The PDK used here is IHP SG13G2 with a modified .lib file: the timing, capacitance and power values were changed, while the .lef, .gds and wire RC files are unchanged. All results below are for the modified .lib, and differ from what the original PDK gives.

File: src/rtl/seq_alu.sv
// Handshaked sequential ALU: single-edge ops plus an iterative shift-add multiply,
// with the result and {C,V,N,Z} flags held until the consumer takes them.
module seq_alu #(
    parameter int DATA_W    = 16,
    parameter int ALUCTRL_W = 4,
    parameter bit MUL_EN    = 1'b1
) (
    input  logic                 clk,
    input  logic                 rst_n,
    input  logic                 in_valid,
    output logic                 in_ready,
    input  logic [ALUCTRL_W-1:0] aluctrl,
    input  logic [DATA_W-1:0]    data1,
    input  logic [DATA_W-1:0]    data2,
    output logic                 out_valid,
    input  logic                 out_ready,
    output logic [DATA_W-1:0]    aluout,
    output logic [3:0]           flags
);

    localparam logic [1:0] ST_IDLE = 2'd0;
    localparam logic [1:0] ST_MUL  = 2'd1;
    localparam logic [1:0] ST_DONE = 2'd2;

    localparam logic [ALUCTRL_W-1:0] OP_ADD = ALUCTRL_W'(4'd1);
    localparam logic [ALUCTRL_W-1:0] OP_AND = ALUCTRL_W'(4'd2);
    localparam logic [ALUCTRL_W-1:0] OP_XOR = ALUCTRL_W'(4'd3);
    localparam logic [ALUCTRL_W-1:0] OP_OR  = ALUCTRL_W'(4'd4);
    localparam logic [ALUCTRL_W-1:0] OP_NOT = ALUCTRL_W'(4'd5);
    localparam logic [ALUCTRL_W-1:0] OP_SHL = ALUCTRL_W'(4'd6);
    localparam logic [ALUCTRL_W-1:0] OP_SHR = ALUCTRL_W'(4'd7);
    localparam logic [ALUCTRL_W-1:0] OP_SUB = ALUCTRL_W'(4'd8);
    localparam logic [ALUCTRL_W-1:0] OP_SRA = ALUCTRL_W'(4'd9);
    localparam logic [ALUCTRL_W-1:0] OP_MUL = ALUCTRL_W'(4'd10);
    localparam logic [ALUCTRL_W-1:0] OP_CMP = ALUCTRL_W'(4'd11);

    localparam int                CNT_W     = $clog2(DATA_W) + 1;
    localparam logic [CNT_W-1:0]  LAST_STEP = CNT_W'(DATA_W - 1);
    localparam logic [DATA_W-1:0] DW_V      = DATA_W'(DATA_W);

    logic [1:0]          state_r;
    logic [1:0]          state_next_s;
    logic                accept_s;
    logic                is_mul_s;
    logic [DATA_W-1:0]   aluout_r;
    logic [3:0]          flags_r;
    logic [DATA_W-1:0]   a_r;
    logic [2*DATA_W-1:0] prod_r;
    logic [CNT_W-1:0]    cnt_r;

    logic [DATA_W:0]     sum_s;
    logic [DATA_W:0]     diff_s;
    logic [DATA_W:0]     shl_s;
    logic [DATA_W:0]     shr_s;
    logic [DATA_W:0]     sra_s;
    logic [DATA_W-1:0]   res_s;
    logic [DATA_W-1:0]   nzv_s;
    logic                c_s;
    logic                v_s;
    logic [3:0]          flg_s;

    logic [DATA_W:0]     madd_s;
    logic [2*DATA_W:0]   pwide_s;
    logic [2*DATA_W-1:0] pnext_s;

    assign accept_s = in_valid && (state_r == ST_IDLE);
    assign is_mul_s = MUL_EN && (aluctrl == OP_MUL);
    assign aluout   = aluout_r;
    assign flags    = flags_r;

    // FSM state register
    always_ff @(posedge clk or negedge rst_n) begin
        if (!rst_n) begin
            state_r <= ST_IDLE;
        end else begin
            state_r <= state_next_s;
        end
    end

    // FSM next-state logic
    always_comb begin
        state_next_s = state_r;
        case (state_r)
            ST_IDLE: begin
                if (accept_s) begin
                    state_next_s = is_mul_s ? ST_MUL : ST_DONE;
                end else begin
                    state_next_s = ST_IDLE;
                end
            end
            ST_MUL: begin
                if (cnt_r == LAST_STEP) begin
                    state_next_s = ST_DONE;
                end else begin
                    state_next_s = ST_MUL;
                end
            end
            ST_DONE: begin
                if (out_ready) begin
                    state_next_s = ST_IDLE;
                end else begin
                    state_next_s = ST_DONE;
                end
            end
            default: state_next_s = ST_IDLE;
        endcase
    end

    // FSM handshake outputs
    always_comb begin
        in_ready  = 1'b0;
        out_valid = 1'b0;
        case (state_r)
            ST_IDLE: in_ready  = 1'b1;
            ST_DONE: out_valid = 1'b1;
            default: begin
                in_ready  = 1'b0;
                out_valid = 1'b0;
            end
        endcase
    end

    // Single-edge result and flags; carry of the wide shifts is the last bit shifted out
    always_comb begin
        sum_s  = {1'b0, data1} + {1'b0, data2};
        diff_s = {1'b0, data1} + {1'b0, ~data2} + {{DATA_W{1'b0}}, 1'b1};
        shl_s  = {1'b0, data1} << data2;
        shr_s  = {data1, 1'b0} >> data2;
        sra_s  = $signed({data1, 1'b0}) >>> data2;
        res_s  = data1;
        c_s    = 1'b0;
        v_s    = 1'b0;
        nzv_s  = {DATA_W{1'b0}};
        case (aluctrl)
            OP_ADD: begin
                res_s = sum_s[DATA_W-1:0];
                c_s   = sum_s[DATA_W];
                v_s   = (data1[DATA_W-1] == data2[DATA_W-1]) && (sum_s[DATA_W-1] != data1[DATA_W-1]);
            end
            OP_AND: res_s = data1 & data2;
            OP_XOR: res_s = data1 ^ data2;
            OP_OR:  res_s = data1 | data2;
            OP_NOT: res_s = ~data1;
            OP_SHL: begin
                res_s = shl_s[DATA_W-1:0];
                c_s   = shl_s[DATA_W];
            end
            OP_SHR: begin
                res_s = shr_s[DATA_W:1];
                c_s   = shr_s[0];
            end
            OP_SRA: begin
                res_s = sra_s[DATA_W:1];
                c_s   = (data2 > DW_V) ? 1'b0 : sra_s[0];
            end
            OP_SUB, OP_CMP: begin
                res_s = (aluctrl == OP_CMP) ? data1 : diff_s[DATA_W-1:0];
                c_s   = diff_s[DATA_W];
                v_s   = (data1[DATA_W-1] != data2[DATA_W-1]) && (diff_s[DATA_W-1] != data1[DATA_W-1]);
            end
            default: res_s = data1;
        endcase
        if (aluctrl == OP_CMP) begin
            nzv_s = diff_s[DATA_W-1:0];
        end else begin
            nzv_s = res_s;
        end
        flg_s = {c_s, v_s, nzv_s[DATA_W-1], (nzv_s == {DATA_W{1'b0}})};
    end

    // One shift-add multiply step: add A into the high half on multiplier LSB, shift right
    always_comb begin
        madd_s  = {1'b0, prod_r[2*DATA_W-1:DATA_W]} + (prod_r[0] ? {1'b0, a_r} : {(DATA_W+1){1'b0}});
        pwide_s = {madd_s, prod_r[DATA_W-1:0]};
        pnext_s = pwide_s[2*DATA_W:1];
    end

    // Datapath registers: operand latch, multiply accumulator, result and flags
    always_ff @(posedge clk or negedge rst_n) begin
        if (!rst_n) begin
            aluout_r <= {DATA_W{1'b0}};
            flags_r  <= 4'd0;
            a_r      <= {DATA_W{1'b0}};
            prod_r   <= {(2*DATA_W){1'b0}};
            cnt_r    <= {CNT_W{1'b0}};
        end else begin
            case (state_r)
                ST_IDLE: begin
                    if (accept_s && is_mul_s) begin
                        a_r    <= data1;
                        prod_r <= {{DATA_W{1'b0}}, data2};
                        cnt_r  <= {CNT_W{1'b0}};
                    end else if (accept_s) begin
                        aluout_r <= res_s;
                        flags_r  <= flg_s;
                    end else begin
                        aluout_r <= aluout_r;
                    end
                end
                ST_MUL: begin
                    prod_r <= pnext_s;
                    cnt_r  <= cnt_r + CNT_W'(1'b1);
                    if (cnt_r == LAST_STEP) begin
                        aluout_r <= pnext_s[DATA_W-1:0];
                        flags_r  <= {(pnext_s[2*DATA_W-1:DATA_W] != {DATA_W{1'b0}}), 1'b0,
                                     pnext_s[DATA_W-1], (pnext_s[DATA_W-1:0] == {DATA_W{1'b0}})};
                    end else begin
                        flags_r <= flags_r;
                    end
                end
                default: begin
                    aluout_r <= aluout_r;
                end
            endcase
        end
    end

endmodule

File: config.mk
export PLATFORM = ihp-sg13g2
export DESIGN_NAME = seq_alu
export DESIGN_NICKNAME = d
export VERILOG_FILES = /design/src/rtl/seq_alu.sv
export SDC_FILE = /design/constraint.sdc
export NUM_CORES = 1
export LEC_CHECK = 0
export BUFFER_PORTS_ARGS = -buffer_cell sg13g2_buf_2
export CORE_UTILIZATION = 46
export DETAILED_ROUTE_END_ITERATION = 7
export LIB_FILES = /design/modified/sg13g2_stdcell_typ_1p20V_25C.lib
export SYNTH_ARGS = -nofsm -noshare
export SYNTH_HDL_FRONTEND = slang
export SYNTH_SLANG_ARGS = --single-unit
export TNS_END_PERCENT = 50
File: constraint.sdc
create_clock -name clk -period 2.2 [get_ports clk]
set_input_delay 0.44 -clock clk [delete_from_list [all_inputs] [get_ports clk]]
set_output_delay 0.44 -clock clk [all_outputs]
set_load 0.03 [all_outputs]
File: ihp-sg13g2_excerpts/config.mk
# Some lines of ihp-sg13g2/config.mk
# The design's config.mk overrides what is set with ?=.
export DONT_USE_CELLS += \
sg13g2_lgcp_1 \
sg13g2_sighold \
sg13g2_slgcp_1 \
sg13g2_dfrbp_2
export MIN_ROUTING_LAYER    ?= Metal2
export MAX_ROUTING_LAYER    ?= Metal5
File: ihp-sg13g2_excerpts/tech.lef
# Some lines of ihp-sg13g2/lef/sg13g2_tech.lef
LAYER Metal1
  TYPE ROUTING ;
  DIRECTION HORIZONTAL ;
  PITCH 0.42 ;
  WIDTH 0.16 ;
END Metal1
LAYER Metal2
  TYPE ROUTING ;
  DIRECTION VERTICAL ;
  PITCH 0.48 ;
  WIDTH 0.20 ;
END Metal2
LAYER Metal3
  TYPE ROUTING ;
  DIRECTION HORIZONTAL ;
  PITCH 0.42 ;
  WIDTH 0.20 ;
END Metal3
LAYER Metal4
  TYPE ROUTING ;
  DIRECTION VERTICAL ;
  PITCH 0.48 ;
  WIDTH 0.20 ;
END Metal4
LAYER Metal5
  TYPE ROUTING ;
  DIRECTION HORIZONTAL ;
  PITCH 0.42 ;
  WIDTH 0.20 ;
END Metal5
# Some lines of ihp-sg13g2/lef/sg13g2_stdcell.lef
SITE CoreSite
  CLASS CORE ;
  SIZE 0.48 BY 3.78 ;
END CoreSite
File: ihp-sg13g2_excerpts/setRC.tcl
# Some lines of ihp-sg13g2/setRC.tcl
# Resistance in kohm and capacitance in pF, per um of wire. Final timing uses extracted values instead.
set_layer_rc -layer Metal2 -resistance 2.53519E-03 -capacitance 1.69121E-04
set_layer_rc -layer Metal3 -resistance 1.54329E-03 -capacitance 1.82832E-04
set_layer_rc -layer Metal4 -resistance 6.31424E-04 -capacitance 1.66454E-04
set_layer_rc -layer Metal5 -resistance 6.84051E-04 -capacitance 8.57431E-05
set_wire_rc -signal -resistance 2.07259E-03 -capacitance 1.73072E-04
set_wire_rc -clock -resistance 2.48603E-03 -capacitance 1.44812E-04
File: ihp-sg13g2_excerpts/modified/cells.lib
/* modified .lib (not the original values) */
/* Excerpt of the modified library that the flow read. Cells: for some kinds of gate, the type with
   the most total area after synthesis of run 1. It also covers part of the worst setup path after
   synthesis of run 1. Some of that path's arcs have their delay table, with only the index points
   near the path's slews and loads. Where several tables fit an arc's edges, the slowest sets its
   delay; tables that set no delay on this path are left out. Further tables are examples, with
   their first few index points only. Everything else is left out. */
/* /design/modified/sg13g2_stdcell_typ_1p20V_25C.lib (modified) */
library (sg13g2_stdcell_typ_1p20V_25C) {
  delay_model : table_lookup;
  capacitive_load_unit (1,pf);
  leakage_power_unit : "1pW";
  time_unit : "1ns";
  voltage_unit : "1V";
  nom_voltage : 1.2;
  power_lut_template (POWER_7x7ds1) {
    variable_1 : input_transition_time;
    variable_2 : total_output_net_capacitance;
  }
  lu_table_template (TIMING_DELAY_7x7ds1) {
    variable_1 : input_net_transition;
    variable_2 : total_output_net_capacitance;
  }
  power_lut_template (passive_POWER_7x1ds1) {
    variable_1 : input_transition_time;
  }
  cell (sg13g2_a21oi_1) {
    area : 9.072;
    cell_leakage_power : 70.9757;
    pin (Y) {
      direction : "output";
      function : "!((A1*A2)+B1)";
      max_capacitance : 0.3;
    }
    pin (A1) {
      direction : "input";
      capacitance : 0.0030742;
      rise_capacitance : 0.00304564;
      fall_capacitance : 0.00310276;
    }
    pin (A2) {
      direction : "input";
      capacitance : 0.00311048;
      rise_capacitance : 0.00315774;
      fall_capacitance : 0.00306322;
    }
    pin (B1) {
      direction : "input";
      capacitance : 0.00293586;
      rise_capacitance : 0.00300778;
      fall_capacitance : 0.00286395;
    }
  }
  cell (sg13g2_a221oi_1) {
    area : 14.5152;
    pin (Y) {
      direction : "output";
      function : "!((A1*A2)+(B1*B2)+C1)";
      max_capacitance : 0.3;
      timing () {
        related_pin : "B2";
        timing_sense : negative_unate;
        timing_type : combinational;
        when : "(A1 * !A2 * B1 * !C1)";
        cell_fall (TIMING_DELAY_7x7ds1) {
          index_1 ("0.0186, 0.0966");
          index_2 ("0.001, 0.0234");
          values ( \
            "0.0344218, 0.0997443", \
            "0.0552047, 0.125663" \
          );
        }
      }
    }
    pin (A1) {
      direction : "input";
      capacitance : 0.00302588;
      rise_capacitance : 0.00300008;
      fall_capacitance : 0.00305169;
    }
    pin (A2) {
      direction : "input";
      capacitance : 0.00306252;
      rise_capacitance : 0.00311178;
      fall_capacitance : 0.00301327;
    }
    pin (B1) {
      direction : "input";
      capacitance : 0.00298302;
      rise_capacitance : 0.00297453;
      fall_capacitance : 0.00299151;
    }
    pin (B2) {
      direction : "input";
      capacitance : 0.003081;
      rise_capacitance : 0.00314695;
      fall_capacitance : 0.00301506;
    }
    pin (C1) {
      direction : "input";
      capacitance : 0.00291302;
      rise_capacitance : 0.00299204;
      fall_capacitance : 0.002834;
    }
  }
  cell (sg13g2_and2_1) {
    area : 9.072;
    cell_leakage_power : 59.1723;
    pin (X) {
      direction : "output";
      function : "(A*B)";
      max_capacitance : 0.3;
      timing () {
        related_pin : "A";
        timing_sense : positive_unate;
        timing_type : combinational;
        cell_rise (TIMING_DELAY_7x7ds1) {
          index_1 ("0.0186, 0.0966, 0.174");
          index_2 ("0.001, 0.0234, 0.039");
          values ( \
            "0.0377896, 0.0769967, 0.101907", \
            "0.0561377, 0.0958996, 0.120767", \
            "0.0681783, 0.108411, 0.133407" \
          );
        }
      }
    }
    pin (A) {
      direction : "input";
      capacitance : 0.00266969;
      rise_capacitance : 0.00267159;
      fall_capacitance : 0.00266778;
    }
    pin (B) {
      direction : "input";
      capacitance : 0.00266293;
      rise_capacitance : 0.00271897;
      fall_capacitance : 0.00260688;
    }
  }
  cell (sg13g2_buf_1) {
    area : 7.2576;
    cell_leakage_power : 63.9839;
    pin (X) {
      direction : "output";
      function : "A";
      max_capacitance : 0.3;
    }
    pin (A) {
      direction : "input";
      capacitance : 0.00230866;
      rise_capacitance : 0.00233858;
      fall_capacitance : 0.00227873;
    }
  }
  cell (sg13g2_buf_8) {
    area : 23.5872;
    pin (X) {
      direction : "output";
      function : "A";
      max_capacitance : 2.4;
      timing () {
        related_pin : "A";
        timing_sense : positive_unate;
        timing_type : combinational;
        cell_fall (TIMING_DELAY_7x7ds1) {
          index_1 ("0.0186, 0.0966");
          index_2 ("0.001, 0.1872");
          values ( \
            "0.0535847, 0.109296", \
            "0.0851683, 0.141908" \
          );
        }
      }
    }
    pin (A) {
      direction : "input";
      capacitance : 0.0087371;
      rise_capacitance : 0.00888303;
      fall_capacitance : 0.00859117;
    }
  }
  cell (sg13g2_dfrbpq_1) {
    area : 48.9888;
    cell_leakage_power : 275.679;
    pin (Q) {
      direction : "output";
      function : "IQ";
      max_capacitance : 0.3;
      timing () {
        related_pin : "CLK";
        timing_sense : non_unate;
        timing_type : rising_edge;
        cell_rise (TIMING_DELAY_7x7ds1) {
          index_1 ("0.0186, 0.0966, 0.174");
          index_2 ("0.001, 0.0234");
          values ( \
            "0.146933, 0.208263", \
            "0.18225, 0.24412", \
            "0.206379, 0.268135" \
          );
        }
      }
    }
    pin (CLK) {
      direction : "input";
      capacitance : 0.00360058;
      rise_capacitance : 0.00386016;
      fall_capacitance : 0.00329775;
      internal_power () {
        rise_power (passive_POWER_7x1ds1) {
          index_1 ("0.0186, 0.0966");
          values ( \
            "0.0058548, 0.00565007" \
          );
        }
      }
    }
    pin (D) {
      direction : "input";
      capacitance : 0.00184551;
      rise_capacitance : 0.00183239;
      fall_capacitance : 0.00185864;
    }
    pin (RESET_B) {
      direction : "input";
      capacitance : 0.00661266;
      rise_capacitance : 0.00662557;
      fall_capacitance : 0.00660189;
    }
    ff (IQ,IQN) {
      clear : "RESET_B'";
      clocked_on : "CLK";
      next_state : "D";
    }
  }
  cell (sg13g2_inv_1) {
    area : 5.4432;
    cell_leakage_power : 49.1425;
    pin (Y) {
      direction : "output";
      function : "!(A)";
      max_capacitance : 0.3;
      timing () {
        related_pin : "A";
        timing_sense : negative_unate;
        timing_type : combinational;
        cell_rise (TIMING_DELAY_7x7ds1) {
          index_1 ("0.0186, 0.0966, 0.174");
          index_2 ("0.001, 0.0234, 0.039");
          values ( \
            "0.0215929, 0.0891417, 0.134544", \
            "0.0418251, 0.133748, 0.180959", \
            "0.0519323, 0.169082, 0.221799" \
          );
        }
      }
    }
    pin (A) {
      direction : "input";
      capacitance : 0.00283878;
      rise_capacitance : 0.00289001;
      fall_capacitance : 0.00278755;
    }
  }
  cell (sg13g2_mux2_1) {
    area : 18.144;
    cell_leakage_power : 194.608;
    pin (X) {
      direction : "output";
      function : "(!S*A0)+(S*A1)";
      max_capacitance : 0.3;
      timing () {
        related_pin : "S";
        timing_sense : negative_unate;
        timing_type : combinational;
        when : "(A0 * !A1)";
        cell_fall (TIMING_DELAY_7x7ds1) {
          index_1 ("0.0186, 0.0966");
          index_2 ("0.001, 0.0234, 0.039");
          values ( \
            "0.134449, 0.198543, 0.233587", \
            "0.166832, 0.230857, 0.266019" \
          );
        }
      }
      internal_power () {
        related_pin : "S";
        rise_power (POWER_7x7ds1) {
          index_1 ("0.0186, 0.0966, 0.174");
          index_2 ("0.001, 0.0234, 0.039");
          values ( \
            "0.00671681, 0.00699845, 0.0070188", \
            "0.00664922, 0.00691658, 0.0069598", \
            "0.00662613, 0.0068411, 0.00688668" \
          );
        }
      }
    }
    pin (A0) {
      direction : "input";
      capacitance : 0.0035313;
      rise_capacitance : 0.00358522;
      fall_capacitance : 0.00347736;
    }
    pin (A1) {
      direction : "input";
      capacitance : 0.00366345;
      rise_capacitance : 0.00371716;
      fall_capacitance : 0.00360975;
    }
    pin (S) {
      direction : "input";
      capacitance : 0.00641389;
      rise_capacitance : 0.00647267;
      fall_capacitance : 0.00635512;
    }
  }
  cell (sg13g2_nand2_1) {
    area : 7.2576;
    cell_leakage_power : 37.373;
    pin (Y) {
      direction : "output";
      function : "!(A*B)";
      max_capacitance : 0.3;
    }
    pin (A) {
      direction : "input";
      capacitance : 0.00271277;
      rise_capacitance : 0.00275198;
      fall_capacitance : 0.00267357;
    }
    pin (B) {
      direction : "input";
      capacitance : 0.00279943;
      rise_capacitance : 0.00291027;
      fall_capacitance : 0.00268859;
    }
  }
  cell (sg13g2_nand3_1) {
    area : 9.072;
    pin (Y) {
      direction : "output";
      function : "!(A*B*C)";
      max_capacitance : 0.3;
      timing () {
        related_pin : "C";
        timing_sense : negative_unate;
        timing_type : combinational;
        cell_fall (TIMING_DELAY_7x7ds1) {
          index_1 ("0.0966, 0.174, 0.3294");
          index_2 ("0.001, 0.0234, 0.039");
          values ( \
            "0.0679722, 0.183486, 0.260097", \
            "0.081909, 0.20515, 0.28277", \
            "0.101064, 0.242252, 0.324344" \
          );
        }
      }
    }
    pin (A) {
      direction : "input";
      capacitance : 0.00270698;
      rise_capacitance : 0.0027408;
      fall_capacitance : 0.00267317;
    }
    pin (B) {
      direction : "input";
      capacitance : 0.00282892;
      rise_capacitance : 0.00292802;
      fall_capacitance : 0.00272983;
    }
    pin (C) {
      direction : "input";
      capacitance : 0.00280042;
      rise_capacitance : 0.00291423;
      fall_capacitance : 0.0026866;
    }
  }
  cell (sg13g2_nor2_1) {
    area : 7.2576;
    cell_leakage_power : 41.4618;
    pin (Y) {
      direction : "output";
      function : "!(A+B)";
      max_capacitance : 0.3;
    }
    pin (A) {
      direction : "input";
      capacitance : 0.00264539;
      rise_capacitance : 0.0026206;
      fall_capacitance : 0.00267019;
    }
    pin (B) {
      direction : "input";
      capacitance : 0.00253958;
      rise_capacitance : 0.00260371;
      fall_capacitance : 0.00247545;
    }
  }
  cell (sg13g2_nor3_2) {
    area : 16.3296;
    pin (Y) {
      direction : "output";
      function : "!(A+B+C)";
      max_capacitance : 0.6;
      timing () {
        related_pin : "B";
        timing_sense : negative_unate;
        timing_type : combinational;
        cell_rise (TIMING_DELAY_7x7ds1) {
          index_1 ("0.0186, 0.0966");
          index_2 ("0.001, 0.0468");
          values ( \
            "0.0601687, 0.250537", \
            "0.0829965, 0.277594" \
          );
        }
      }
    }
    pin (A) {
      direction : "input";
      capacitance : 0.00501093;
      rise_capacitance : 0.0049537;
      fall_capacitance : 0.00506816;
    }
    pin (B) {
      direction : "input";
      capacitance : 0.00500407;
      rise_capacitance : 0.00500263;
      fall_capacitance : 0.00500549;
    }
    pin (C) {
      direction : "input";
      capacitance : 0.00484751;
      rise_capacitance : 0.00499654;
      fall_capacitance : 0.00469847;
    }
  }
  cell (sg13g2_o21ai_1) {
    area : 9.072;
    cell_leakage_power : 56.988;
    pin (Y) {
      direction : "output";
      function : "!((A1+A2)*B1)";
      max_capacitance : 0.3;
      timing () {
        related_pin : "A1";
        timing_sense : negative_unate;
        timing_type : combinational;
        cell_fall (TIMING_DELAY_7x7ds1) {
          index_1 ("0.0186, 0.0966");
          index_2 ("0.001, 0.0234");
          values ( \
            "0.0278056, 0.0848304", \
            "0.0439273, 0.105933" \
          );
        }
      }
      internal_power () {
        related_pin : "B1";
        rise_power (POWER_7x7ds1) {
          index_1 ("0.0186, 0.0966, 0.174");
          index_2 ("0.001, 0.0234");
          values ( \
            "0.00160531, 0.00209212", \
            "0.00145993, 0.00186839", \
            "0.00160048, 0.00173127" \
          );
        }
      }
    }
    pin (A1) {
      direction : "input";
      capacitance : 0.00337155;
      rise_capacitance : 0.00346418;
      fall_capacitance : 0.00327892;
    }
    pin (A2) {
      direction : "input";
      capacitance : 0.0033406;
      rise_capacitance : 0.00352754;
      fall_capacitance : 0.00315366;
    }
    pin (B1) {
      direction : "input";
      capacitance : 0.00320963;
      rise_capacitance : 0.00329962;
      fall_capacitance : 0.00311964;
    }
  }
  cell (sg13g2_or2_1) {
    area : 9.072;
    cell_leakage_power : 48.2559;
    pin (X) {
      direction : "output";
      function : "(A+B)";
      max_capacitance : 0.3;
      timing () {
        related_pin : "A";
        timing_sense : positive_unate;
        timing_type : combinational;
        cell_rise (TIMING_DELAY_7x7ds1) {
          index_1 ("0.0186, 0.0966");
          index_2 ("0.001, 0.0234");
          values ( \
            "0.0496027, 0.10766", \
            "0.0823068, 0.140825" \
          );
        }
      }
    }
    pin (A) {
      direction : "input";
      capacitance : 0.00261688;
      rise_capacitance : 0.00260686;
      fall_capacitance : 0.00262688;
    }
    pin (B) {
      direction : "input";
      capacitance : 0.00243495;
      rise_capacitance : 0.0024899;
      fall_capacitance : 0.00237999;
    }
  }
  cell (sg13g2_xnor2_1) {
    area : 14.5152;
    cell_leakage_power : 159.709;
    pin (Y) {
      direction : "output";
      function : "!(A^B)";
      max_capacitance : 0.3;
      timing () {
        related_pin : "A";
        timing_sense : non_unate;
        timing_type : combinational;
        cell_rise (TIMING_DELAY_7x7ds1) {
          index_1 ("0.0186, 0.0966");
          index_2 ("0.001, 0.0234");
          values ( \
            "0.0467806, 0.160317", \
            "0.0704665, 0.187981" \
          );
        }
      }
    }
    pin (A) {
      direction : "input";
      capacitance : 0.00652128;
      rise_capacitance : 0.00655978;
      fall_capacitance : 0.00648278;
    }
    pin (B) {
      direction : "input";
      capacitance : 0.00590244;
      rise_capacitance : 0.00592715;
      fall_capacitance : 0.00587773;
    }
  }
}
The following results are with the modified .lib, not the original.
# Word-level counts from Yosys, hierarchy flattened
# Index checks and enable logic that the tools add are counted.
dict set report totals {
  regBits 75
  in_bits 40
  output_inout_bits 22
  word_cells 81
}
dict set report op_classes {
  addsub 5
  n_lt_le_gt_ge 1
  n_eq_ne 22
  shifts 3
  muxes 26
  bitwise_logic 5
  n_reduce_logical 13
}
# operator n
set ops {}
lappend ops {{$pmux W16 S9} 1}
lappend ops {{$mux W16} 6}
lappend ops {{$pmux W32 S2} 1}
lappend ops {{$add A16 B16 Y17} 3}
lappend ops {{$logic_not A16 Y1} 2}
lappend ops {{$mux W32} 1}
lappend ops {{$not A16 Y16} 2}
lappend ops {{$pmux W16 S2} 1}
lappend ops {{$add A17 B1 Y17 const B} 1}
lappend ops {{$shl A16 B16 Y17} 1}
lappend ops {{$shr A17 B16 Y17} 1}
lappend ops {{$sshr A17 B16 Y17} 1}
lappend ops {{$and A16 B16 Y16} 1}
lappend ops {{$eq A4 B3 Y1 const B} 4}
lappend ops {{$eq A4 B4 Y1 const B} 4}
lappend ops {{$gt A16 B5 Y1 const B} 1}
lappend ops {{$or A16 B16 Y16} 1}
lappend ops {{$reduce_bool A16 Y1} 1}
lappend ops {{$xor A16 B16 Y16} 1}
lappend ops {{$mux W4} 3}
lappend ops {{$pmux W5 S2} 1}
lappend ops {{$eq A4 B2 Y1 const B} 2}
lappend ops {{$mux W2} 4}
lappend ops {{$pmux W4 S2} 1}
lappend ops {{20 further kinds} 30}

# Logic depth before layout (Yosys ltp)
# Gate-level depths: netlist of run 1.
dict set report logic_depth {
  ltp_word 10
  mapped_depth 17
  mapped_depth_nobuf 11
}

# Worst setup path after synthesis of run 1
# No wires, ideal clock.
dict set report synth_timing {
  path_type {input to register}
  start {input data2[0]}
  end {register flags_r[0] (netlist: flags[0])}
  setup_time_ns 0.118
  t_arrival_ns 1.749
  required_time_ns 2.082
  path_slack_ns 0.333
  path_stages 16
  path_buffers 5
  path_cell_list {buf_8 -> nor2b_2 -> buf_8 -> a221oi_1 -> nor3_2 -> buf_8 -> o21ai_1 -> buf_8 -> a22oi_1 -> buf_8 -> mux2_1 -> a221oi_1 -> nand3_1 -> nor4_2 -> a221oi_1 -> nor3_2}
}
dict set report synth_between {
  elab_chain_cells 10
  word_cells_on_any_way 17
  classes_between {add/sub: 3; shift: 3; mux: 6; bitwise: 4; reduce/logical: 1}
}
# item line_no
set synth_rtl {}
lappend synth_rtl {{start: declaration} 14} ;# input logic [DATA_W-1:0] data2,
lappend synth_rtl {{$not A16 Y16} 126} ;# diff_s = {1'b0, data1} + {1'b0, ~data2} + {{DATA_W{1'b0}}, 1'b1};
lappend synth_rtl {{$add A16 B16 Y17} 126}
lappend synth_rtl {{$add A17 B1 Y17} 126}
lappend synth_rtl {{$mux W16} 157} ;# res_s = (aluctrl == OP_CMP) ? data1 : diff_s[DATA_W-1:0];
lappend synth_rtl {{$pmux W16 S9} 134} ;# case (aluctrl)
lappend synth_rtl {{$mux W16 (*)} 163} ;# if (aluctrl == OP_CMP) begin
lappend synth_rtl {{$logic_not A16 Y1 (*)} 168} ;# flg_s = {c_s, v_s, nzv_s[DATA_W-1], (nzv_s == {DATA_W{1'b0}})};
lappend synth_rtl {{$mux W4 (*)} 193} ;# end else if (accept_s) begin
lappend synth_rtl {{$mux W4 (*)} 189} ;# if (accept_s && is_mul_s) begin
lappend synth_rtl {{$pmux W4 S2 (*)} 187} ;# case (state_r)
lappend synth_rtl {{end signal: assignment} 195} ;# flags_r <= flg_s;
lappend synth_rtl {{end signal: assignment} 205} ;# flags_r <= {(pnext_s[2*DATA_W-1:DATA_W] != {DATA_W{1'b0}}), 1'b0,
lappend synth_rtl {{end signal: assignment} 208} ;# flags_r <= flags_r;
lappend synth_rtl {{end: declaration} 46} ;# logic [3:0] flags_r;
# Every way passes the cells marked *; elsewhere a longest branch is shown, timed or not. The select of a mux whose other input is x is not followed.
# A chain may end at the register's enable or synchronous reset.

# Worst setup path in the final report of run 1
# Same ends and word-level chain as after synthesis.

# The excerpt's cells in the synthesized netlist of run 1
# cell n total_area_um2
set synth_cells_by_type {}
lappend synth_cells_by_type {dfrbpq_1 75 3674.2}
lappend synth_cells_by_type {o21ai_1 185 1678.3}
lappend synth_cells_by_type {mux2_1 65 1179.4}
lappend synth_cells_by_type {a21oi_1 124 1124.9}
lappend synth_cells_by_type {nand2_1 151 1095.9}
lappend synth_cells_by_type {nor2_1 133 965.3}
lappend synth_cells_by_type {buf_1 114 827.4}
lappend synth_cells_by_type {a221oi_1 56 812.9}
lappend synth_cells_by_type {nand3_1 64 580.6}
lappend synth_cells_by_type {xnor2_1 38 551.6}
lappend synth_cells_by_type {buf_8 18 424.6}
lappend synth_cells_by_type {and2_1 26 235.9}
lappend synth_cells_by_type {inv_1 41 223.2}
lappend synth_cells_by_type {or2_1 24 217.7}
lappend synth_cells_by_type {nor3_2 4 65.3}
lappend synth_cells_by_type {{types not in the excerpt (25)} 471 5873.4}
lappend synth_cells_by_type {total 1589 19530.4}

# Cell delays on the worst setup path before layout of run 1
# No wires, ideal clock.
dict set report synth_launch {
  path_type {input to register}
  input_arrival_ns 0.4400
}
# cell arc edges input_transition_ns load_pF cell_delay_ns
set synth_path_arcs {}
lappend synth_path_arcs {buf_8 A->X rise->rise 0.0000 0.0211 0.0465}
lappend synth_path_arcs {nor2b_2 B_N->Y rise->rise 0.0197 0.0089 0.0952}
lappend synth_path_arcs {buf_8 A->X rise->rise 0.0514 0.0195 0.0672}
lappend synth_path_arcs {a221oi_1 B2->Y rise->fall 0.0211 0.0073 0.0534}
lappend synth_path_arcs {nor3_2 C->Y fall->rise 0.0638 0.0089 0.0893}
lappend synth_path_arcs {buf_8 A->X rise->rise 0.0908 0.0288 0.0866}
lappend synth_path_arcs {o21ai_1 A1->Y rise->fall 0.0263 0.0086 0.0489}
lappend synth_path_arcs {buf_8 A->X fall->fall 0.0419 0.0204 0.0689}
lappend synth_path_arcs {a22oi_1 A2->Y fall->rise 0.0204 0.0089 0.0746}
lappend synth_path_arcs {buf_8 A->X rise->rise 0.0788 0.0350 0.0837}
lappend synth_path_arcs {mux2_1 S->X rise->fall 0.0284 0.0030 0.1442}
lappend synth_path_arcs {a221oi_1 B1->Y fall->rise 0.0346 0.0061 0.1011}
lappend synth_path_arcs {nand3_1 C->Y rise->fall 0.0999 0.0050 0.0892}
lappend synth_path_arcs {nor4_2 B->Y fall->rise 0.0578 0.0030 0.1218}
lappend synth_path_arcs {a221oi_1 B1->Y rise->fall 0.0872 0.0050 0.0635}
lappend synth_path_arcs {nor3_2 B->Y fall->rise 0.0558 0.0018 0.0746}
dict set report synth_capture {
  t_arrival_ns 1.7489
  required_time_ns 2.0819
  path_slack_ns 0.3330
}

The following results are with the modified .lib, not the original.
==> results.toml, run 1 <==
[run_status]
status = "complete, but fails checks"
violations = "max-fanout violations"

[place]
dpl_cell_area_um2 = 19580
hpwl_mm = 45.12
gp_congestion = 0.5750
portBuffers = 61

[final_layout]
antenna_cells = 0
multi_input_area_um2 = 13190
nets = 1722
num-fill-cells = 2644
drive_gt1_frac = 0.08190
final-seq-area_um2 = 3674
layout-area-overhead-vs-synth_pct = 4.450
layout_common_cells = "buf_1 (210), o21ai_1 (185), nand2_1 (151)"
layout_commonest_cell = "buf_1"
final_cell_area_um2 = 20400

[route]
drt-initial-drc-count = 1065
wl_per_cell_um = 32.41
routed_wl_mm = 54.61
via_per_inst = 7.360
first_pass_iters = 5
drc = 0
vias = 12400
ant_nets = 0

[floorplan]
die-width_um = 241.1
core_um2 = 41930
die_area_um2 = 58110
ios = 62
die_h_um = 241.1
taps = 0
row_count = 54
initial_utilization = 0.4658

[hold_path]
hp-class = "register to register"

[logic_synthesis]
yosysWarnings = 1
synth_area_um2 = 19530
ys_types = 40
syn_nets = 1629
netlist_instances = 1589
yosysSeqAreaShare = 0.1881
yosys_register_bits = 75
ys_dominant_reg_cell = "dfrbpq_1"
syn_area_per_cell_um2 = 12.29

[clocking]
numCtsBuffers = 17
cts.hold.buffers_added = 0
tritoncts = "built"
cts.repair.resized = 0
htree_levels = 4
clk_latency_ns = 0.25
clockBufferDepth = 2
root_buffer = "buf_8"
clk_pin_slew_ns = 0.02
cts_setup_buffers = 0
clock_sinks = 75

[global_routing]
grt_pass1_wl_mm = 82.20
metal2_usage = 0.3055
grt_most_used_layer = "Metal2"
grt_start_max_net_pins = 17
grt_pass1_vias = 11590
grt_usage = 0.1223
grt-ovfl-total = 0
antenna_found_initial = 0
gr-usage-metal4 = 0.008122
grt_use_metal3 = 0.1885

[timing]
fanout_violations = 1
worst_slew_margin_rel = 0.8409
max_freq_mhz = 487.3
timing.final.crit_period_ns = 2.052
tightest_slew_ns = 0.3989
timing.final.crit_share = 0.9327
drv_slew = 0
final.setup.tns_ns = 0
rsz0062_at_grt = "false"
skew_ns = 0.008945
hold_violations = 0
setup_viol = 0

[setup_path]
worst-setup-path-type = "input port to register"
startpoint_type = "input port"
worstPathMaxFanout = 8
end_kind = "register"
cp.required_ns = 2.32
worstPathArrival_ns = 2.17

[run]
maxCapViolCount = 0

[pwr]
power_leakage_uw = 0.6049
powerDensity_nw_per_um2 = 236.0
ir_drop_uv = 7014
synth_stat cells, drive strengths merged, types with 10 or more instances:
| cell type | count | area [um2] |
|---|---|---|
| xor2 | 21 | 304.8 |
| nand4 | 33 | 359.3 |
| a21o | 42 | 533.4 |
| nor3 | 44 | 428.2 |
| nand2b | 48 | 440.9 |
| a221oi | 56 | 812.9 |
| nor2 | 138 | 1020 |
| dfrbpq | 75 | 3674 |
| and3 | 15 | 190.5 |
| o21ai | 185 | 1678 |
| nor4 | 29 | 359.3 |
| xnor2 | 38 | 551.6 |
| nor2b | 35 | 324.8 |
| a21oi | 124 | 1125 |
| or2 | 24 | 217.7 |
| and2 | 26 | 235.9 |
| and4 | 14 | 203.2 |
| nand3 | 64 | 580.6 |
| a22oi | 42 | 455.6 |
| inv | 45 | 255.8 |
| buf | 229 | 2415 |
| or4 | 10 | 145.2 |
| mux2 | 66 | 1199 |
| nand2 | 153 | 1118 |
| mux4 | 19 | 723.9 |
kinds of logic after synthesis:
family	synth area share
compound gates	0.2358
xor+xnor	0.04385
buf+inv	0.1368
flops	0.1881
mux	0.09848
simple gates	0.2970
per-stage QoR:
step / total power, uW / setup slack (ns) / std cells / util / hold slack (ns)
after floorplan: 3111 / 0.3330 / 1589 / - / 0.2449
after global placement: 3640 / 0.1241 / 1662 / 0.4667 / 0.2417
after detailed placement: 3693 / -0.05972 / 1663 / 0.4669 / 0.2437
after CTS: 4803 / 0.1975 / 1685 / 0.4865 / 0.2504
after global routing: 5158 / 0.06358 / 1685 / 0.4865 / 0.2643
final: 4815 / 0.1480 / 1685 / 0.4865 / 0.2462
critical path, cell delays in order:
cell and delay (ns):
buf_2 0.11, buf_8 0.09, buf_1 0.17, buf_1 0.12
mux2_1 0.20, mux4_1 0.20, nand3_1 0.06, nand3_1 0.06
nand3b_1 0.07, nand4_1 0.08, a221oi_1 0.13, nand3_1 0.14
nor4_2 0.14, a221oi_1 0.09, nor3_2 0.09
state kept, by name, indices dropped and copies added, names as in the netlist:
signal   count
prod_r      32
a_r         16
aluout      16
cnt_r        5
flags        4
state_r      2
final timing paths:
check / slack [ns] / end / from / cells past startpoint
min reg2reg: 0.25 / flags[1] / flags[1] / 2
min in group asynchronous: 0.41 / a_r[10] / rst_n / 1
max: 0.15 / flags[0] / data2[0] / 15
max reg2reg: 0.40 / flags[3] / prod_r[16] / 13
max in group asynchronous: 1.32 / aluout[2] / rst_n / 4
min: 0.25 / flags[1] / flags[1] / 2
area by class of cell:
| cell class | instances | area share |
|---|---|---|
| Inverter | 45 | 0.01254 |
| Sequential cell | 75 | 0.1801 |
| Multi-Input combinational cell | 1240 | 0.6464 |
| Timing Repair Buffer | 303 | 0.1207 |
| Clock buffer | 22 | 0.04029 |
power breakdown:
group          internal, uW  switching [uW]  total (uW)
clock                   582             505        1090
sequential             1320             352        1670
combinational           678            1380        2060
metal layers:
metal	wire length (um)	up-vias
Metal1	-	5860
Metal2	25500	5768
Metal3	23840	749
Metal4	5068	24
Metal5	194	-
No activity file was read; power rests on OpenSTA's default activity.
==> inputs of run 2 (changes only) <==
REMOVE_ABC_BUFFERS = 1   (was not set)
The following results are with the modified .lib, not the original.
==> run 2 against run 1 <==
  * The run still ends with max-fanout violations unresolved
  * Sequential power is essentially flat
  * Total power grew 0.35%
  * First-iteration DRC count grew 12%
  * Sequential share of layout area shrank 0.059 points
  * Clock power is essentially flat
  * Combinational power is essentially flat
  * Core utilization grew 0.16 points
  * Largest power group unchanged
==> results.toml, run 2 (synthesized netlist as in run 1, its figures left out) <==
[setup_path]
crit_path_frequent_cell = "buf_1"
startpoint_type = "register"
r2r-start = "prod_r[16]"
r2r_setup_slack_ns = 0.17
r2r_end = "flags[3]"
crit_path_top_delay_cell = "nor4_1"
worst-setup-path-type = "register to register"
r2r_cells = 14
cp.required_ns = 2.33
path_cells = "a21o_1 > a221oi_1 > o21ai_1 > buf_1 > buf_1 > a22oi_1 > xnor2_1 > nand2_1 > xnor2_1 > nor4_1 > nand4_1 > nor4_1 > buf_1 > a221oi_1"
cp_slowest_stage_delay_ns = 0.26
worstPathArrival_ns = 2.16
end_kind = "register"
worstPathMaxFanout = 5
startpoint = "prod_r[16]"
crit_end = "flags[3]"

[floorplan]
die_area_um2 = 58110
die-width_um = 241.1
initial_utilization = 0.4658
core_um2 = 41930
die_h_um = 241.1
taps = 0
ios = 62
row_count = 54

[clocking]
cts.hold.buffers_added = 0
htree_levels = 4
numCtsBuffers = 17
cts.repair.resized = 0
clockBufferDepth = 2
clock_sinks = 75
root_buffer = "buf_8"
tritoncts = "built"
cts_setup_buffers = 0
clk_latency_ns = 0.25
clk_pin_slew_ns = 0.02

[place]
gp_congestion = 0.5857
place_ws_ns = -0.02770
hpwl_mm = 44.98
portBuffers = 61

[timing]
hold_violations = 0
timing.final.crit_share = 0.9221
fanout_violations = 1
timing.final.crit_period_ns = 2.029
rsz0062_at_grt = "false"
drv_slew = 0
hold_ws_ns = 0.2449
worst_slew_margin_rel = 0.8378
layout_setup_ws_ns = 0.1714
skew_ns = 0.004652
tightest_slew_ns = 0.4067
setup_viol = 0
max_freq_mhz = 492.9

[route]
wl_per_cell_um = 32.05
ant_nets = 0
routed_wl_mm = 54.11
vias = 12540
via_per_inst = 7.427
drc = 0
first_pass_iters = 5
drt-initial-drc-count = 1195

[pwr]
internal_power_uw = 2582
net-switching-power_uw = 2249
power_frac_clock = 0.228
powerDensity_nw_per_um2 = 236.0
power_frac_comb = 0.427
power_leakage_uw = 0.6102
ir_drop_uv = 3403
p_seq_frac = 0.345
swShare = 0.4654

[final_layout]
antenna_cells = 0
layout-area-overhead-vs-synth_pct = 4.793
top_register = "prod_r"
drive_gt1_frac = 0.08353
layout_common_cells = "buf_1 (210), o21ai_1 (185), nand2_1 (151)"
layout_commonest_cell = "buf_1"
largest_register_ffs = 32
nets = 1725

[run_status]
violations = "max-fanout violations"
status = "complete, but fails checks"

[run]
maxCapViolCount = 0

[global_routing]
grt_pass1_vias = 11680
antenna_found_initial = 0
grt-ovfl-total = 0
grt_usage = 0.1217
grt_pass1_wl_mm = 81.40
grt_start_max_net_pins = 17

[hold_path]
hp-class = "register to register"
-- run 2: cell count changes in the layout (fill, tap and decap cells not counted) --
cell	before	now
buf_4	9	11
buf_8	6	8
buf_2	84	83
-- run 2: layout make-up --
type	count	area, um2
clock buffers	22	821.9
fillers	2568	21470
inverters	45	255.8
multi-input cells	1240	13190
flip-flops and latches	75	3674
repair buffers	306	2529
-- run 2: worst min-delay path by stage --
stage                          start    endpoint  slack [ns]  cells after the start
final                     aluout[12]  aluout[12]        0.24                      2
after global routing      aluout[12]  aluout[12]        0.27                      2
after CTS                   flags[1]    flags[1]        0.25                      2
after detailed placement    flags[1]    flags[1]        0.24                      2
after global placement    aluout[12]  aluout[12]        0.24                      2
after floorplan            prod_r[1]   prod_r[0]        0.24                      2
-- run 2: routing by layer --
layer   global-route usage  wire, um  vias up  share of wire
Metal2              0.3040     25140     5847           0.46
Metal5                   0       179        -         0.0033
Metal4            0.008122      5208       27          0.096
Metal1                   -         -     5862              -
Metal3              0.1876     23580      801           0.44
-- run 2: worst max-delay path, delay by kind of cell (launching register included) --
kind,cells,cell delay [ns]
compound gates,5,0.58
flops,1,0.20
xor+xnor,2,0.18
simple gates,4,0.59
buf+inv,3,0.35
-- run 2: power groups by stage --
stage	combinational [uW]	sequential, uW	clock [uW]
after global routing	2280	1730	1180
after global placement	1990	1670	0
after CTS	2030	1670	1120
after detailed placement	2020	1670	0
after floorplan	1180	1700	0
final	2060	1670	1100
-- run 2: metrics by stage --
step / util / instances / cell area [um2] / total power (uW) / setup TNS (ns)
2_1_floorplan: - / 1360 / 17120 / 2878 / -3.694
3_3_place_gp: 0.4685 / 1666 / 19650 / 3655 / -0.03300
4_1_cts: 0.4881 / 1688 / 20470 / 4821 / 0
6_report: 0.4881 / 1688 / 20470 / 4831 / 0
3_5_place_dp: 0.4685 / 1666 / 19650 / 3690 / -0.02770
5_1_grt: 0.4881 / 1688 / 20470 / 5182 / 0
==> inputs of run 3 (changes only) <==
--- a/config.mk
+++ b/config.mk
@@ -7,3 +7,3 @@
 export LEC_CHECK = 0
-export BUFFER_PORTS_ARGS = -buffer_cell sg13g2_buf_2
+export BUFFER_PORTS_ARGS = -buffer_cell sg13g2_buf_1
 export CORE_UTILIZATION = 46
--- a/constraint.sdc
+++ b/constraint.sdc
@@ -3,2 +3,2 @@
 set_output_delay 0.44 -clock clk [all_outputs]
-set_load 0.03 [all_outputs]
+set_load 0.005 [all_outputs]
The following results are with the modified .lib, not the original.
==> run 3 against run 2 <==
  * Via count shrank 0.53%
  * Hold slack gained 0.0040 ns
  * Final area barely moved
  * Final cell count is 1.4% higher
  * Count of clock-buffer cells in the layout stayed put
  * Register-to-register slack better by 0.05 ns
  * Sequential power barely moved
  * Sequential share of layout area about the same
  * Critical path type is now input port to register
  * The run still ends with max-fanout violations unresolved
==> results.toml, run 3 (synthesized netlist as in run 1, its figures left out) <==
[run_status]
status = "complete, but fails checks"
violations = "max-fanout violations"

[route]
metal4_length_mm = 5.321
wl_metal3_mm = 23.71
wl_metal2_mm = 24.76
first_pass_iters = 5
via_per_inst = 7.288
drt-initial-drc-count = 1242
drc = 0
routed_wl_mm = 54.04
vias = 12470
ant_nets = 0
wl_per_cell_um = 31.58

[final_layout]
largest_register_ffs = 32
antenna_cells = 0
top_register = "prod_r"
final_cell_area_um2 = 20470
num-fill-cells = 2671
nets = 1748
drive_gt1_frac = 0.04851
layout-area-overhead-vs-synth_pct = 4.803
layout_commonest_cell = "buf_1"
layout_common_cells = "buf_1 (291), o21ai_1 (185), nand2_1 (151)"

[clocking]
clk_latency_ns = 0.26
cts.repair.resized = 0
root_buffer = "buf_8"
tritoncts = "built"
clockBufferDepth = 2
htree_levels = 4
clk_pin_slew_ns = 0.02
clock_sinks = 75
cts.hold.buffers_added = 0
numCtsBuffers = 17
cts_setup_buffers = 0

[timing]
worst_slew_margin_rel = 0.8234
timing.final.crit_share = 0.9222
timing.final.crit_period_ns = 2.029
final.setup.tns_ns = 0
layout_setup_ws_ns = 0.1713
setup_viol = 0
max_freq_mhz = 492.9
tightest_slew_ns = 0.4429
skew_ns = 0.01469
fanout_violations = 1
rsz0062_at_grt = "false"
drv_slew = 0
hold_violations = 0

[setup_path]
cp.required_ns = 2.34
worstPathArrival_ns = 2.17
startpoint_type = "input port"
worst-setup-path-type = "input port to register"
worstPathMaxFanout = 8
end_kind = "register"

[hold_path]
hp-class = "register to register"

[floorplan]
die-width_um = 241.1
core_um2 = 41930
row_count = 54
taps = 0
die_h_um = 241.1
die_area_um2 = 58110
ios = 62
initial_utilization = 0.4658

[pwr]
power.total_uw = 4707
internal_power_uw = 2568
net-switching-power_uw = 2138
ir_drop_uv = 4703
power_leakage_uw = 0.6004
power_frac_comb = 0.414
powerDensity_nw_per_um2 = 229.9
swShare = 0.4542
p_seq_frac = 0.354
power_frac_clock = 0.233

[place]
place_ws_ns = -0.06848
dpl_cell_area_um2 = 19650
gp_congestion = 0.5892
portBuffers = 61
hpwl_mm = 45.24

[global_routing]
grt_usage = 0.1218
grt_pass1_vias = 11930
grt_pass1_wl_mm = 82.13
antenna_found_initial = 0
grt-ovfl-total = 0
grt_start_max_net_pins = 17

[run]
maxCapViolCount = 0
[run 3: cell count changes in the layout (fill, tap and decap cells not counted)]
cell / change
buf_1: +81
buf_2: -52
buf_4: -3
buf_8: -3
[run 3: through the flow]
stage / std cells / hold slack [ns] / utilization
after detailed placement: 1689 / 0.2396 / 0.4685
final: 1711 / 0.2489 / 0.4881
after CTS: 1711 / 0.2461 / 0.4881
after global placement: 1689 / 0.2356 / 0.4685
after floorplan: 1360 / 0.2347 / -
after global routing: 1711 / 0.2655 / 0.4881
[run 3: critical path: stages]
cell,delay [ns]
buf_1,0.12
buf_2,0.17
buf_1,0.15
buf_1,0.14
mux2_1,0.20
mux2_1,0.12
a22oi_1,0.05
nor2_1,0.05
o21ai_1,0.06
and3_1,0.08
and4_1,0.09
nand4_1,0.17
nor4_2,0.12
a221oi_1,0.10
nor3_2,0.09
[run 3: routing by layer]
layer | GRT usage | vias up | part of all wire
Metal1 | - | 5924 | -
Metal2 | 0.2898 | 5838 | 0.46
Metal3 | 0.1918 | 682 | 0.44
Metal4 | 0.01624 | 26 | 0.098
Metal5 | 0.0008988 | - | 0.0045
[run 3: final timing paths]
path / start / to / slack [ns] / cells after the start
min reg2reg: aluout[12] / aluout[12] / 0.25 / 2
max in group asynchronous: rst_n / aluout[1] / 1.23 / 3
min: aluout[12] / aluout[12] / 0.25 / 2
max reg2reg: a_r[4] / flags[3] / 0.22 / 12
min in group asynchronous: rst_n / prod_r[25] / 0.52 / 1
max: data2[0] / flags[0] / 0.17 / 15
[run 3: final cells by class]
type | count | area (um2) | area share
multi-input cells | 1240 | 13190 | 0.6442
flip-flops and latches | 75 | 3674 | 0.1795
repair buffers | 329 | 2531 | 0.1236
clock buffers | 22 | 821.9 | 0.04015
inverters | 45 | 255.8 | 0.01250
[run 3: power by group through the flow]
stage / registers (uW) / logic [uW] / clock network [uW]
2_1_floorplan: 1600 / 1170 / 0
3_3_place_gp: 1660 / 1870 / 0
3_5_place_dp: 1670 / 1910 / 0
4_1_cts: 1670 / 1920 / 1130
5_1_grt: 1720 / 2190 / 1170
6_report: 1660 / 1950 / 1090
